<file path="src/rtl/pipe_stage_reg.sv">
// Inter-stage pipeline register with valid/ready handshake, optional two-entry
// skid buffer, synchronous flush and a saturating bubble-cycle counter.
module pipe_stage_reg #(
   parameter int DATA_W = 32,
   parameter int RD_W   = 5,
   parameter int SKID   = 1,
   parameter int CNT_W  = 16
) (
   input  logic              clk,
   input  logic              reset,
   input  logic              flush,
   input  logic              in_valid,
   output logic              in_ready,
   input  logic [DATA_W-1:0] in_data,
   input  logic [RD_W-1:0]   in_rd,
   input  logic              in_regwrite,
   input  logic              in_memread,
   output logic              out_valid,
   input  logic              out_ready,
   output logic [DATA_W-1:0] out_data,
   output logic [RD_W-1:0]   out_rd,
   output logic              out_regwrite,
   output logic              out_memread,
   output logic [CNT_W-1:0]  bubble_cnt
);

   localparam int BEAT_W = DATA_W + RD_W + 2;

   // With SKID=0 the FULL state is unreachable: combinational ready blocks
   // any accept that would need a second entry.
   typedef enum logic [1:0] {StEmpty, StOne, StFull} state_e;

   state_e            state_q, state_d;
   logic              ready_q;
   logic [BEAT_W-1:0] in_beat;
   logic [BEAT_W-1:0] main_q;
   logic [BEAT_W-1:0] skid_q;
   logic [CNT_W-1:0]  bubble_q;
   logic              accept;
   logic              emit;
   logic              load_main_in;
   logic              load_main_skid;
   logic              load_skid;

   assign in_beat = {in_data, in_rd, in_regwrite, in_memread};

   // State register plus registered ready, which mirrors "state is not FULL".
   always_ff @(posedge clk or posedge reset) begin
      if (reset) begin
         state_q <= StEmpty;
         ready_q <= 1'b1;
      end else begin
         state_q <= state_d;
         ready_q <= (state_d != StFull);
      end
   end

   // Next-state and load-enable decode; flush overrides every transition.
   always_comb begin
      state_d        = state_q;
      load_main_in   = 1'b0;
      load_main_skid = 1'b0;
      load_skid      = 1'b0;
      if (flush) begin
         state_d = StEmpty;
      end else begin
         case (state_q)
            StEmpty: begin
               if (accept) begin
                  state_d      = StOne;
                  load_main_in = 1'b1;
               end
            end
            StOne: begin
               if (accept && emit) begin
                  load_main_in = 1'b1;
               end else if (accept) begin
                  state_d   = StFull;
                  load_skid = 1'b1;
               end else if (emit) begin
                  state_d = StEmpty;
               end
            end
            StFull: begin
               if (emit) begin
                  state_d        = StOne;
                  load_main_skid = 1'b1;
               end
            end
            default: state_d = StEmpty;
         endcase
      end
   end

   // Handshake and head-beat outputs; control bits gated so bubbles never write.
   always_comb begin
      out_valid    = (state_q != StEmpty);
      in_ready     = (SKID != 0) ? ready_q : (out_ready | ~out_valid);
      accept       = in_valid & in_ready;
      emit         = out_valid & out_ready;
      out_data     = main_q[BEAT_W-1 -: DATA_W];
      out_rd       = main_q[2 +: RD_W];
      out_regwrite = main_q[1] & out_valid;
      out_memread  = main_q[0] & out_valid;
      bubble_cnt   = bubble_q;
   end

   // Payload registers; contents may go stale after flush, valids do not.
   always_ff @(posedge clk or posedge reset) begin
      if (reset) begin
         main_q <= '0;
         skid_q <= '0;
      end else begin
         if (load_main_in) begin
            main_q <= in_beat;
         end else if (load_main_skid) begin
            main_q <= skid_q;
         end
         if (load_skid) begin
            skid_q <= in_beat;
         end
      end
   end

   // Saturating count of edges at which the output held no beat.
   always_ff @(posedge clk or posedge reset) begin
      if (reset) begin
         bubble_q <= '0;
      end else if (!out_valid && (bubble_q != {CNT_W{1'b1}})) begin
         bubble_q <= bubble_q + CNT_W'(1);
      end
   end

endmodule

</file>
<file path="config.mk">
export PLATFORM = ihp-sg13g2
export DESIGN_NAME = pipe_stage_reg
export DESIGN_NICKNAME = d
export VERILOG_FILES = /design/src/rtl/pipe_stage_reg.sv
export SDC_FILE = /design/constraint.sdc
export NUM_CORES = 1
export LEC_CHECK = 0
export ABC_CLOCK_PERIOD_IN_PS = 4300
export BUFFER_PORTS_ARGS = -buffer_cell sg13g2_buf_2
export CORE_MARGIN = 20
export CORE_UTILIZATION = 40
export CTS_CLUSTER_DIAMETER = 80
export DETAILED_ROUTE_END_ITERATION = 12
export GPL_TIMING_DRIVEN = 0
export PLACE_DENSITY = 0.64
export SYNTH_ARGS = -nofsm -noshare
export SYNTH_HDL_FRONTEND = slang
export SYNTH_SLANG_ARGS = --single-unit
</file>
<file path="constraint.sdc">
create_clock -name clk -period 4.3 [get_ports clk]
set_input_delay 0.215 -clock clk [delete_from_list [all_inputs] [get_ports clk]]
set_output_delay 0.215 -clock clk [all_outputs]
set_load 0.01 [all_outputs]
</file>
# == After elaboration in Yosys (flattened, before gate mapping) ==
# Cells that the tools add are included.
# classes
add_sub_neg,1
reduce_logical,6
bitwise_logic,4
n_eq_ne,4
mux,19
# ops
operator,count
39-bit 2-to-1 mux,2
"16-bit by 1-bit adder with 16-bit output, second input constant",1
"16-bit != test, second input constant",1
2-bit 2-to-1 mux,6
1-bit 2-to-1 mux,9
2-bit case mux with 3 select lines,1
1-bit bitwise AND,4
2-bit nonzero test,2
"2-bit by 1-bit == test with 1-bit output, second input constant",1
"2-bit == test, second input constant",1
1-bit logical AND,2
2-bit zero test,1
"2-bit != test, second input constant",1
1-bit case mux with 2 select lines,1
1-bit zero test,1
# word_totals
word_cells,39
regBits,97
out_inout_bits,57
in_bits,44

# == Logic depth before layout (Yosys ltp) ==
# Gate-level depths: netlist of run 1.
# depth
depth_word,8
depth_mapped,7
mapped_depth_nobuf,4

# == Worst setup path before layout of run 1 ==
# OpenSTA, ideal clock, no wires.
# synth_path
kind,reg-to-reg
from,reg bubble_q[5] (netlist: bubble_cnt[5])
to,reg bubble_q[2] (netlist: bubble_cnt[2])
stages_incl_launch_ff,6
arrival_ps,975
synth_period_minus_slack_ps,1097
path_buffers,1
required_time_ps,4178
setup_time_ps,122
slack_ps,3203
cell_sequence,dfrbpq_1 > and3_2 > nand4_1 > or4_1 > buf_4 > a21oi_2
# synth_between
elab_chain_cells,2
# synth_lines
item,line,text
start: declaration,38,logic [CNT_W-1:0] bubble_q;
start signal: assignment,130,bubble_q <= bubble_q + CNT_W'(1);
16-bit != test,129,end else if (!out_valid && (bubble_q != {CNT_W{1'b1}})) begin
1-bit logical AND,129,
# Every way passes these cells.
# A chain may end at the register's enable or synchronous reset.

# == Final worst setup path of run 1 ==
# layout_path
from,reg state_q[1]
to,reg main_q[3]
# layout_between
elab_chain_cells,7
word_cells_on_any_way,14
classes_between,eq/ne: 2; mux: 7; bitwise: 1; reduce/logical: 4
# layout_lines
item,line,text
start: declaration,33,"state_e state_q, state_d;"
start signal: assignment,50,state_q <= StEmpty;
start signal: assignment,53,state_q <= state_d;
2-bit nonzero test,97,out_valid = (state_q != StEmpty);
1-bit bitwise AND,100,emit = out_valid & out_ready;
1-bit logical AND,75,if (accept && emit) begin
1-bit 2-to-1 mux,75,
1-bit case mux with 2 select lines,67,case (state_q)
1-bit 2-to-1 mux,64,if (flush) begin
39-bit 2-to-1 mux or 2-bit nonzero test (tied branches),--,
end signal: assignment,115,main_q <= in_beat;
end signal: assignment,117,main_q <= skid_q;
end: declaration,36,logic [BEAT_W-1:0] main_q;
# Parallel ways exist; a longest one is shown, timed or not.

==> qor.yml, run 1 <==
status: "finished with violations"
violations: "fanout limit"
grt_overflow: 0
min_period_ps: 1690
layout_common_cells: "121 x mux2_1, 105 x buf_2, 97 x dfrbpq_1"
synth_seq_cells: 97
grt_max_degree: 17
synthesis.instances: 346
drive_gt1_share_pct: 27.7
dr.pass1.iters: 4
post-dp-hpwl_mm: 11.6
worstSetupEndpointType: "register"
ctsHoldBuffers: 0
clk_pin_slew_ps: 30
hold_ws_ps: 80.3
coreArea_um2: 19900
skew_ps: 10.4
die-area_um2: 33400
startpoint_type: "register"
clk_path_buf_depth: 2
total_power_mw: 2.84
syn_area_um2: 8160
postCtsSetupRepairBufs: 0
vias_per_cell: 5.77
syn_area_per_cell_um2: 23.6
maxSlewHeadroom_pct: 88.5
fp.dieW_um: 183
hold_viol_final: 0
num_vias: 2935
powerDensity_nw_per_um2: 280
critPathKind: "reg -> reg"
cap_violations: 0
rsz0062_at_grt: "no"
grtUsageTotal_pct: 6.26
io_buffers: 100
ys_seq_area_share_pct: 58.3
hp-class: "in -> reg"
nNetsFinal: 540
required_ps: 4480
gp_congestion: 0.522
io_pins: 101
grt_pass1_wl_mm: 23.2
htreeDepth: 4
numCtsBuffers: 17
initial_core_util_pct: 40.9
taps: 0
first_iter_violations: 103
root_buffer: "buf_8"
tightest_slew_ps: 288
cts_tree: "done"
antenna_found_initial: 0
p_leak_nw: 695
die_h_um: 183
finalMaxSlewViolations: 0
yosys-top-cells-area: "dfrbpq_1 58%, mux2_1 27%, buf_1 3.6%, a21oi_2 1.2%, buf_4 1.1%"
setup_violations: 0
diodes: 0
row_count: 37
syn2layout_area_growth_pct: 24.1
finalSetupTns_ps: 0
ir_drop_v: 0.00385
cts_resized: 0
yosysUniqueCellTypes: 32
yosys.area.top_type_share_pct: 58.3
drv_fanout: 1
routedWlPerCell_um: 29.4
arrival_ps: 1870
synth_top_cell_by_area: "dfrbpq_1"
syn-num-nets: 390
ant_nets: 0
routed_wl_mm: 15.0
grt_pass1_vias: 3357
yosys_warnings: 1
layout_commonest_cell: "mux2_1"
crit_fanout: 8
drc: 0
min_period_over_period_pct: 39.4
fmax_mhz: 591
cts.sinks: 97
clock_latency_ps: 300
## metal layers
layer	wire, um	track usage (%)
Metal4	79	0
Metal3	6830	10.4
Metal2	8050	15.2
Metal5	0	0
## flip-flops by register name (all words and copies together), names as in the netlist
signal	count
bubble_cnt	16
in_ready	1
main_q	39
skid_q	39
state_q	2
## kinds of logic after synthesis
family	after synthesis	synth area share, %
mux	121	26.9
xor+xnor	3	0.534
buf+inv	59	5.94
flops	97	58.3
simple gates	49	5.92
compound gates	17	2.42
## metrics by stage
stage	area [um^2]	cells	setup WS [ps]	util, %
final	10100	509	2610	50.8
after global routing	10100	509	2500	50.8
after CTS	10100	509	2570	50.8
after detailed placement	9290	477	2520	46.6
after global placement	9060	446	1470	45.5
after floorplan	8160	346	2210	-
## final cells by class
class | count | area [um^2]
buffer | 52 | 446
clock buffer | 17 | 749
clock inverter | 15 | 81.6
fill | 1086 | 9820
inverter | 7 | 38.1
multi-input combinational | 190 | 2920
sequential | 97 | 4750
timing repair buffer | 131 | 1130
## power breakdown
| group | switching (mW) | internal (mW) | total, mW |
|---|---|---|---|
| clock network | 0.281 | 0.567 | 0.849 |
| registers | 0.0774 | 1.51 | 1.58 |
| logic | 0.159 | 0.245 | 0.404 |
## cells in the mapped netlist
| cell type | number |
|---|---|
| mux2_1 | 121 |
| dfrbpq_1 | 97 |
| buf_1 | 40 |
| a21oi_2 | 7 |
| inv_1 | 7 |
| a21oi_1 | 6 |
| and2_1 | 6 |
| buf_4 | 6 |
| buf_2 | 5 |
| nand2_1 | 5 |
| nor2_1 | 5 |
| nor2b_1 | 5 |
| nand2b_1 | 4 |
| nand4_1 | 4 |
| nor3_1 | 4 |
| and3_1 | 3 |
| nand3_1 | 3 |
| nor4_1 | 2 |
| o21ai_1 | 2 |
| xor2_1 | 2 |
| a21o_1 | 1 |
| a22oi_1 | 1 |
| and3_2 | 1 |
| and4_1 | 1 |
| buf_8 | 1 |
| nand2_2 | 1 |
| nand2b_2 | 1 |
| nor2_2 | 1 |
| nor3_2 | 1 |
| or3_1 | 1 |
| or4_1 | 1 |
| xnor2_1 | 1 |
## final timing paths
kind,slack (ps),end,cells past startpoint,startpoint
worst max-delay path,2610,main_q[3],9,state_q[1]
worst min-delay path,80,state_q[0],2,flush
worst max register to register,2610,main_q[3],9,state_q[1]
worst min register to register,310,bubble_cnt[15],1,bubble_cnt[15]
max in group asynchronous,3320,main_q[35],6,reset
min in group asynchronous,450,skid_q[7],4,reset
## critical path, cell delays in order, from the launching register on
cell      delay, ps
dfrbpq_1        230
nand2_1          70
or3_1            80
buf_1           100
buf_4           120
buf_1           240
buf_8           150
buf_1           240
mux2_1          230
mux2_1          120
Power figures use the tool's default switching activity.
==> inputs of run 2 (changes only) <==
--- a/config.mk
+++ b/config.mk
@@ -5,7 +5,7 @@
 export SDC_FILE = /design/constraint.sdc
 export NUM_CORES = 1
 export LEC_CHECK = 0
-export ABC_CLOCK_PERIOD_IN_PS = 4300
+export ABC_CLOCK_PERIOD_IN_PS = 1770
 export BUFFER_PORTS_ARGS = -buffer_cell sg13g2_buf_2
 export CORE_MARGIN = 20
 export CORE_UTILIZATION = 40
==> constraint.sdc (replaced) <==
create_clock -name clk -period 1.77 [get_ports clk]
set_input_delay 0.0885 -clock clk [delete_from_list [all_inputs] [get_ports clk]]
set_output_delay 0.0885 -clock clk [all_outputs]
set_load 0.01 [all_outputs]
==> run 2 against run 1 <==
Compared with the run above: the flow still finishes with violations (fanout limit); sequential power rose by 140%; critical path depth fell by 2; die area did not move; total power rose by 140%; clock skew fell by 7.5 ps; sequential cell count did not move; first-iteration DRC count rose by 19%; non-clock buffer count rose by 42; core utilization rose by 3.4 points; hold slack improved by 61 ps; maximum frequency rose by 6.1%.
==> qor.yml, run 2 (synthesis gave the netlist of run 1 again) <==
switching_power_mw: 1.26
finalSetupTns_ps: 0
instances_no_fill: 551
io_pins: 101
clk_path_buf_depth: 2
p_comb_share_pct: 15.0
cts.sinks: 97
min_to: "in_ready"
worst_hold_path.num_cells: 5
min-delay-start: "in_valid"
reg2regPathDepth: 7
total_power_mw: 6.94
root_buffer: "buf_8"
skew_ps: 2.90
reg2reg_setup_slack_ps: 170
drive_gt1_share_pct: 26.0
arrival_ps: 1770
io_buffers: 100
post-route-util_pct: 54.2
antenna_found_initial: 0
grt_overflow: 0
taps: 0
fp.dieW_um: 183
initial_core_util_pct: 40.9
power.share.clock_pct: 29.6
p_leak_nw: 666
layout_commonest_cell: "mux2_1"
hp-class: "in -> reg"
cp.depth: 7
clock_latency_ps: 290
crit_fanout: 8
grt_max_degree: 17
slowest_stage: "buf_1"
coreArea_um2: 19900
fmax_mhz: 627
gp_congestion: 0.525
num_vias: 3086
clk_pin_slew_ps: 30
ir_drop_v: 0.00926
vias_per_cell: 5.60
cp_cell_sequence: "nor2b_1, nand2b_2, buf_4, buf_1, buf_4, buf_1, mux2_1"
powerDensity_nw_per_um2: 642
min_period_over_period_pct: 90.1
violations: "fanout limit"
dp_slack_ps: 52.0
hold_ws_ps: 142
syn2layout_area_growth_pct: 32.4
diodes: 0
htreeDepth: 4
setup_violations: 0
routed_wl_mm: 15.5
critPathKind: "reg -> reg"
status: "finished with violations"
first_iter_violations: 123
min_period_ps: 1600
critPathMaxStageDelay_ps: 240
rr_endpoint: "main_q[1]"
placed_cell_area_um2: 9290
cap_violations: 0
reg2reg_from: "state_q[0]"
hold_viol_final: 0
crit_family: "buffers and inverters"
rsz0062_at_grt: "no"
drv_fanout: 1
seqPwrFrac_pct: 55.4
drc: 0
routedWlPerCell_um: 28.1
fin_ws_ps: 175
die-area_um2: 33400
die_h_um: 183
dp_cells: 477
layout_common_cells: "121 x mux2_1, 106 x buf_2, 97 x dfrbpq_1"
startpoint_type: "register"
grt_pass1_vias: 3510
grt_pass1_wl_mm: 24.2
swShare_pct: 18.2
tightest_slew_ps: 276
finalMaxSlewViolations: 0
worstSetupEndpointType: "register"
grtUsageTotal_pct: 6.37
row_count: 37
nNetsFinal: 582
cp.buffers_inverters: 4
final_cell_area_um2: 10800
dr.pass1.iters: 4
post-dp-hpwl_mm: 11.5
numCtsBuffers: 17
required_ps: 1940
p_int_mw: 5.68
maxSlewHeadroom_pct: 89.0
ant_nets: 0
cts_tree: "done"
run 2: cell types whose count changed in the layout (fill, tap and decap cells not counted), sizes merged:
| cell | before | now |
|---|---|---|
| buf | 200 | 201 |
| dlygate4sd3 | 0 | 41 |
run 2: worst max path at each step:
stage | from | to | slack (ps)
global placement | reset | main_q[15] | 210
global route | state_q[0] | main_q[1] | 60
CTS | out_ready | main_q[6] | 50
detailed placement | state_q[1] | main_q[5] | 50
finish | state_q[0] | main_q[1] | 170
floorplan | reset | bubble_cnt[0] | 630
run 2: final cells by class:
type | instances | area (um^2)
plain buffers | 52 | 446
clock buffers | 17 | 749
clock inverters | 15 | 81.6
fillers | 1031 | 9140
inverters | 7 | 39.9
multi-input cells | 190 | 2920
flip-flops and latches | 97 | 4750
repair buffers | 173 | 1810
run 2: power groups by stage:
stage / Combinational [mW] / Sequential [mW] / Clock, mW
6_report: 1.04 / 3.85 / 2.05
3_3_place_gp: 0.957 / 3.86 / 0
3_5_place_dp: 0.993 / 3.87 / 0
2_1_floorplan: 0.631 / 3.83 / 0
4_1_cts: 1.06 / 3.85 / 2.10
5_1_grt: 1.14 / 3.90 / 2.18
run 2: tightest hold or removal path, stage by stage:
cell,delay [ps]
buf_2,60
nand2b_1,100
nor3_1,60
a21oi_1,40
nor3_1,40
run 2: metal layers:
metal   vias to the layer above  GRT usage (%)  routed length, um
Metal5                        -              0                  0
Metal4                        0              0                 60
Metal3                       15           9.58               6620
Metal2                     1412           16.8               8810
Metal1                     1659              -                  -
run 2: timing repair:
action	4_1_cts	5_1_grt
hold endpoints to repair	78	1
resized for setup	0	1
endpoints found under the setup margin	0	8
hold buffers	40	1
setup buffers	0	0
==> inputs of run 3 (changes only) <==
--- a/config.mk
+++ b/config.mk
@@ -5,6 +5,7 @@
 export SDC_FILE = /design/constraint.sdc
 export NUM_CORES = 1
 export LEC_CHECK = 0
+export ABC_AREA = 1
 export ABC_CLOCK_PERIOD_IN_PS = 1770
 export BUFFER_PORTS_ARGS = -buffer_cell sg13g2_buf_2
 export CORE_MARGIN = 20
==> run 3 against run 2 <==
Compared with the run above: the flow still finishes with violations (fanout limit); critical path depth up 6; non-clock buffer count is 37 higher; area after synthesis is 1.3% higher; sequential share of layout area shrank 1.1 points; first-iteration DRC count up 66%; register-to-register slack got worse by 80 ps; hold slack got worse by 100 ps; clock power about the same; combinational power hardly changed; core utilization up 1.1 points; critical path type unchanged; largest power group unchanged.
==> qor.yml, run 3 <==
arrival_ps: 1850
num_vias: 4152
gp_congestion: 0.554
grt_pass1_vias: 4320
fp.dieW_um: 184
crit_fanout: 8
first_iter_violations: 204
synthTopCellsByCount: "113 x o21ai_1, 108 x nand2_1, 97 x dfrbpq_1"
post-dp-hpwl_mm: 14.1
required_ps: 1950
min_to: "state_q[0]"
status: "finished with violations"
diodes: 0
yosys-top-cells-area: "dfrbpq_1 58%, o21ai_1 12%, nand2_1 9.5%, buf_1 5.4%, nor2_1 4.0%"
grt_overflow: 0
cp_common_cell: "nor3_2"
yosysUniqueCellTypes: 24
vias_per_cell: 5.42
initial_core_util_pct: 41.2
worstSetupEndpointType: "register"
synth_top_cell_by_area: "dfrbpq_1"
critPathKind: "reg -> reg"
powerDensity_nw_per_um2: 625
cts.sinks: 97
hp-class: "in -> reg"
hold_viol_final: 0
numCtsBuffers: 17
die-area_um2: 33700
finalMaxSlewViolations: 0
ir_drop_v: 0.0117
cp.buffers_inverters: 4
yosys_warnings: 1
fin_ws_ps: 94.9
reg2regPathDepth: 13
routed_wl_mm: 18.6
htreeDepth: 4
hold_ws_ps: 37.5
startpoint_type: "register"
io_buffers: 100
reg2reg_setup_slack_ps: 90
die_h_um: 184
min_period_ps: 1680
worst_hold_path.num_cells: 4
synth_flop_cell: "dfrbpq_1"
yosys.area.top_type_share_pct: 57.5
syn_area_um2: 8260
setup_violations: 0
fmax_mhz: 597
p_leak_nw: 636
row_count: 37
ant_nets: 0
grt_pass1_wl_mm: 28.8
skew_ps: 4.20
synth_seq_cells: 97
slowest_stage: "dfrbpq_2"
crit_family: "simple AND/OR/NAND/NOR gates"
min_period_over_period_pct: 94.6
final_cell_area_um2: 11100
min-delay-start: "flush"
io_pins: 101
post-synth-top-count-cell: "o21ai_1"
cts_tree: "done"
drv_fanout: 1
layout_common_cells: "114 x buf_1, 113 x o21ai_1, 108 x nand2_1"
syn_area_per_cell_um2: 15.4
coreArea_um2: 20100
routedWlPerCell_um: 24.3
clk_pin_slew_ps: 30
layout_commonest_cell: "buf_1"
reg2reg_from: "bubble_cnt[1]"
dp_slack_ps: -249
placed_cell_area_um2: 9500
rr_endpoint: "bubble_cnt[11]"
syn-num-nets: 580
drive_gt1_share_pct: 18.5
nNetsFinal: 797
clk_path_buf_depth: 2
critPathMaxStageDelay_ps: 210
root_buffer: "buf_8"
dr.pass1.iters: 4
synthesis.instances: 536
total_power_mw: 6.94
maxSlewHeadroom_pct: 89.8
drc: 0
tightest_slew_ps: 255
antenna_found_initial: 0
cap_violations: 0
syn2layout_area_growth_pct: 34.4
violations: "fanout limit"
taps: 0
grtUsageTotal_pct: 7.54
cp_cell_sequence: "nand2_2, nor3_2, nand4_1, buf_2, nor3_2, nand4_1, nor3_2, nand3_1, buf_1, buf_4, buf_2, nand3_1, nand2_1"
ys_seq_area_share_pct: 57.5
post-route-util_pct: 55.3
grt_max_degree: 17
clock_latency_ps: 300
==> run 3: metal layers <==
layer   vias up  routed length, um  global-route usage [%]
Metal5        -                  9                       0
Metal4        2                352                   0.148
Metal3       81               8290                    11.9
Metal2     1863               9980                    18.9
Metal1     2206                  -                       -
==> run 3: cells by family after synthesis <==
kind of cell           share of synthesized area, %
buffers and inverters                          9.38
XOR/XNOR                                      0.703
multiplexers                                  0.659
AND/OR/NAND/NOR                                18.6
AO/OA/AOI/OAI                                  13.1
flip-flops                                     57.5
==> run 3: cell type report <==
| class | instances | area (um^2) |
|---|---|---|
| multi-input combinational | 321 | 2740 |
| fill | 1125 | 8970 |
| buffer | 64 | 479 |
| clock inverter | 15 | 81.6 |
| inverter | 54 | 298 |
| sequential | 97 | 4760 |
| timing repair buffer | 198 | 2000 |
| clock buffer | 17 | 749 |
==> run 3: where the power goes <==
group	total, mW	switching [mW]	internal (mW)
registers	3.87	0.193	3.67
clock network	2.05	0.669	1.38
logic	1.03	0.522	0.503
==> run 3: worst max path at each step <==
stage | start | to | slack (ps) | cells after the start
global route | bubble_cnt[1] | bubble_cnt[10] | -30 | 13
finish | bubble_cnt[1] | bubble_cnt[11] | 90 | 13
floorplan | bubble_cnt[0] | bubble_cnt[13] | 220 | 11
CTS | bubble_cnt[0] | bubble_cnt[10] | 4 | 13
detailed placement | bubble_cnt[0] | bubble_cnt[10] | -250 | 12
global placement | bubble_cnt[0] | bubble_cnt[13] | -20 | 11
==> run 3: worst reg2reg max path: stages (launching register included) <==
cell,delay [ps]
dfrbpq_2,210
nand2_2,80
nor3_2,120
nand4_1,110
buf_2,110
nor3_2,110
nand4_1,160
nor3_2,120
nand3_1,150
buf_1,100
buf_4,80
buf_2,110
nand3_1,60
nand2_1,50
==> run 3: stage by stage <==
stage | instances | TNS [ps]
floorplan | 536 | 0
detailed placement | 681 | -2930
finish | 766 | 0
global route | 766 | -205
global placement | 636 | -76.2
CTS | 760 | 0
==> run 3: timing repair <==
| action | CTS | global route |
|---|---|---|
| endpoints found under the hold margin | 50 | 0 |
| setup endpoints to repair | 28 | 48 |
| setup buffers | 7 | 6 |
| pin swaps | 6 | 6 |
| hold buffers | 40 | 0 |
| resized for setup | 5 | 5 |
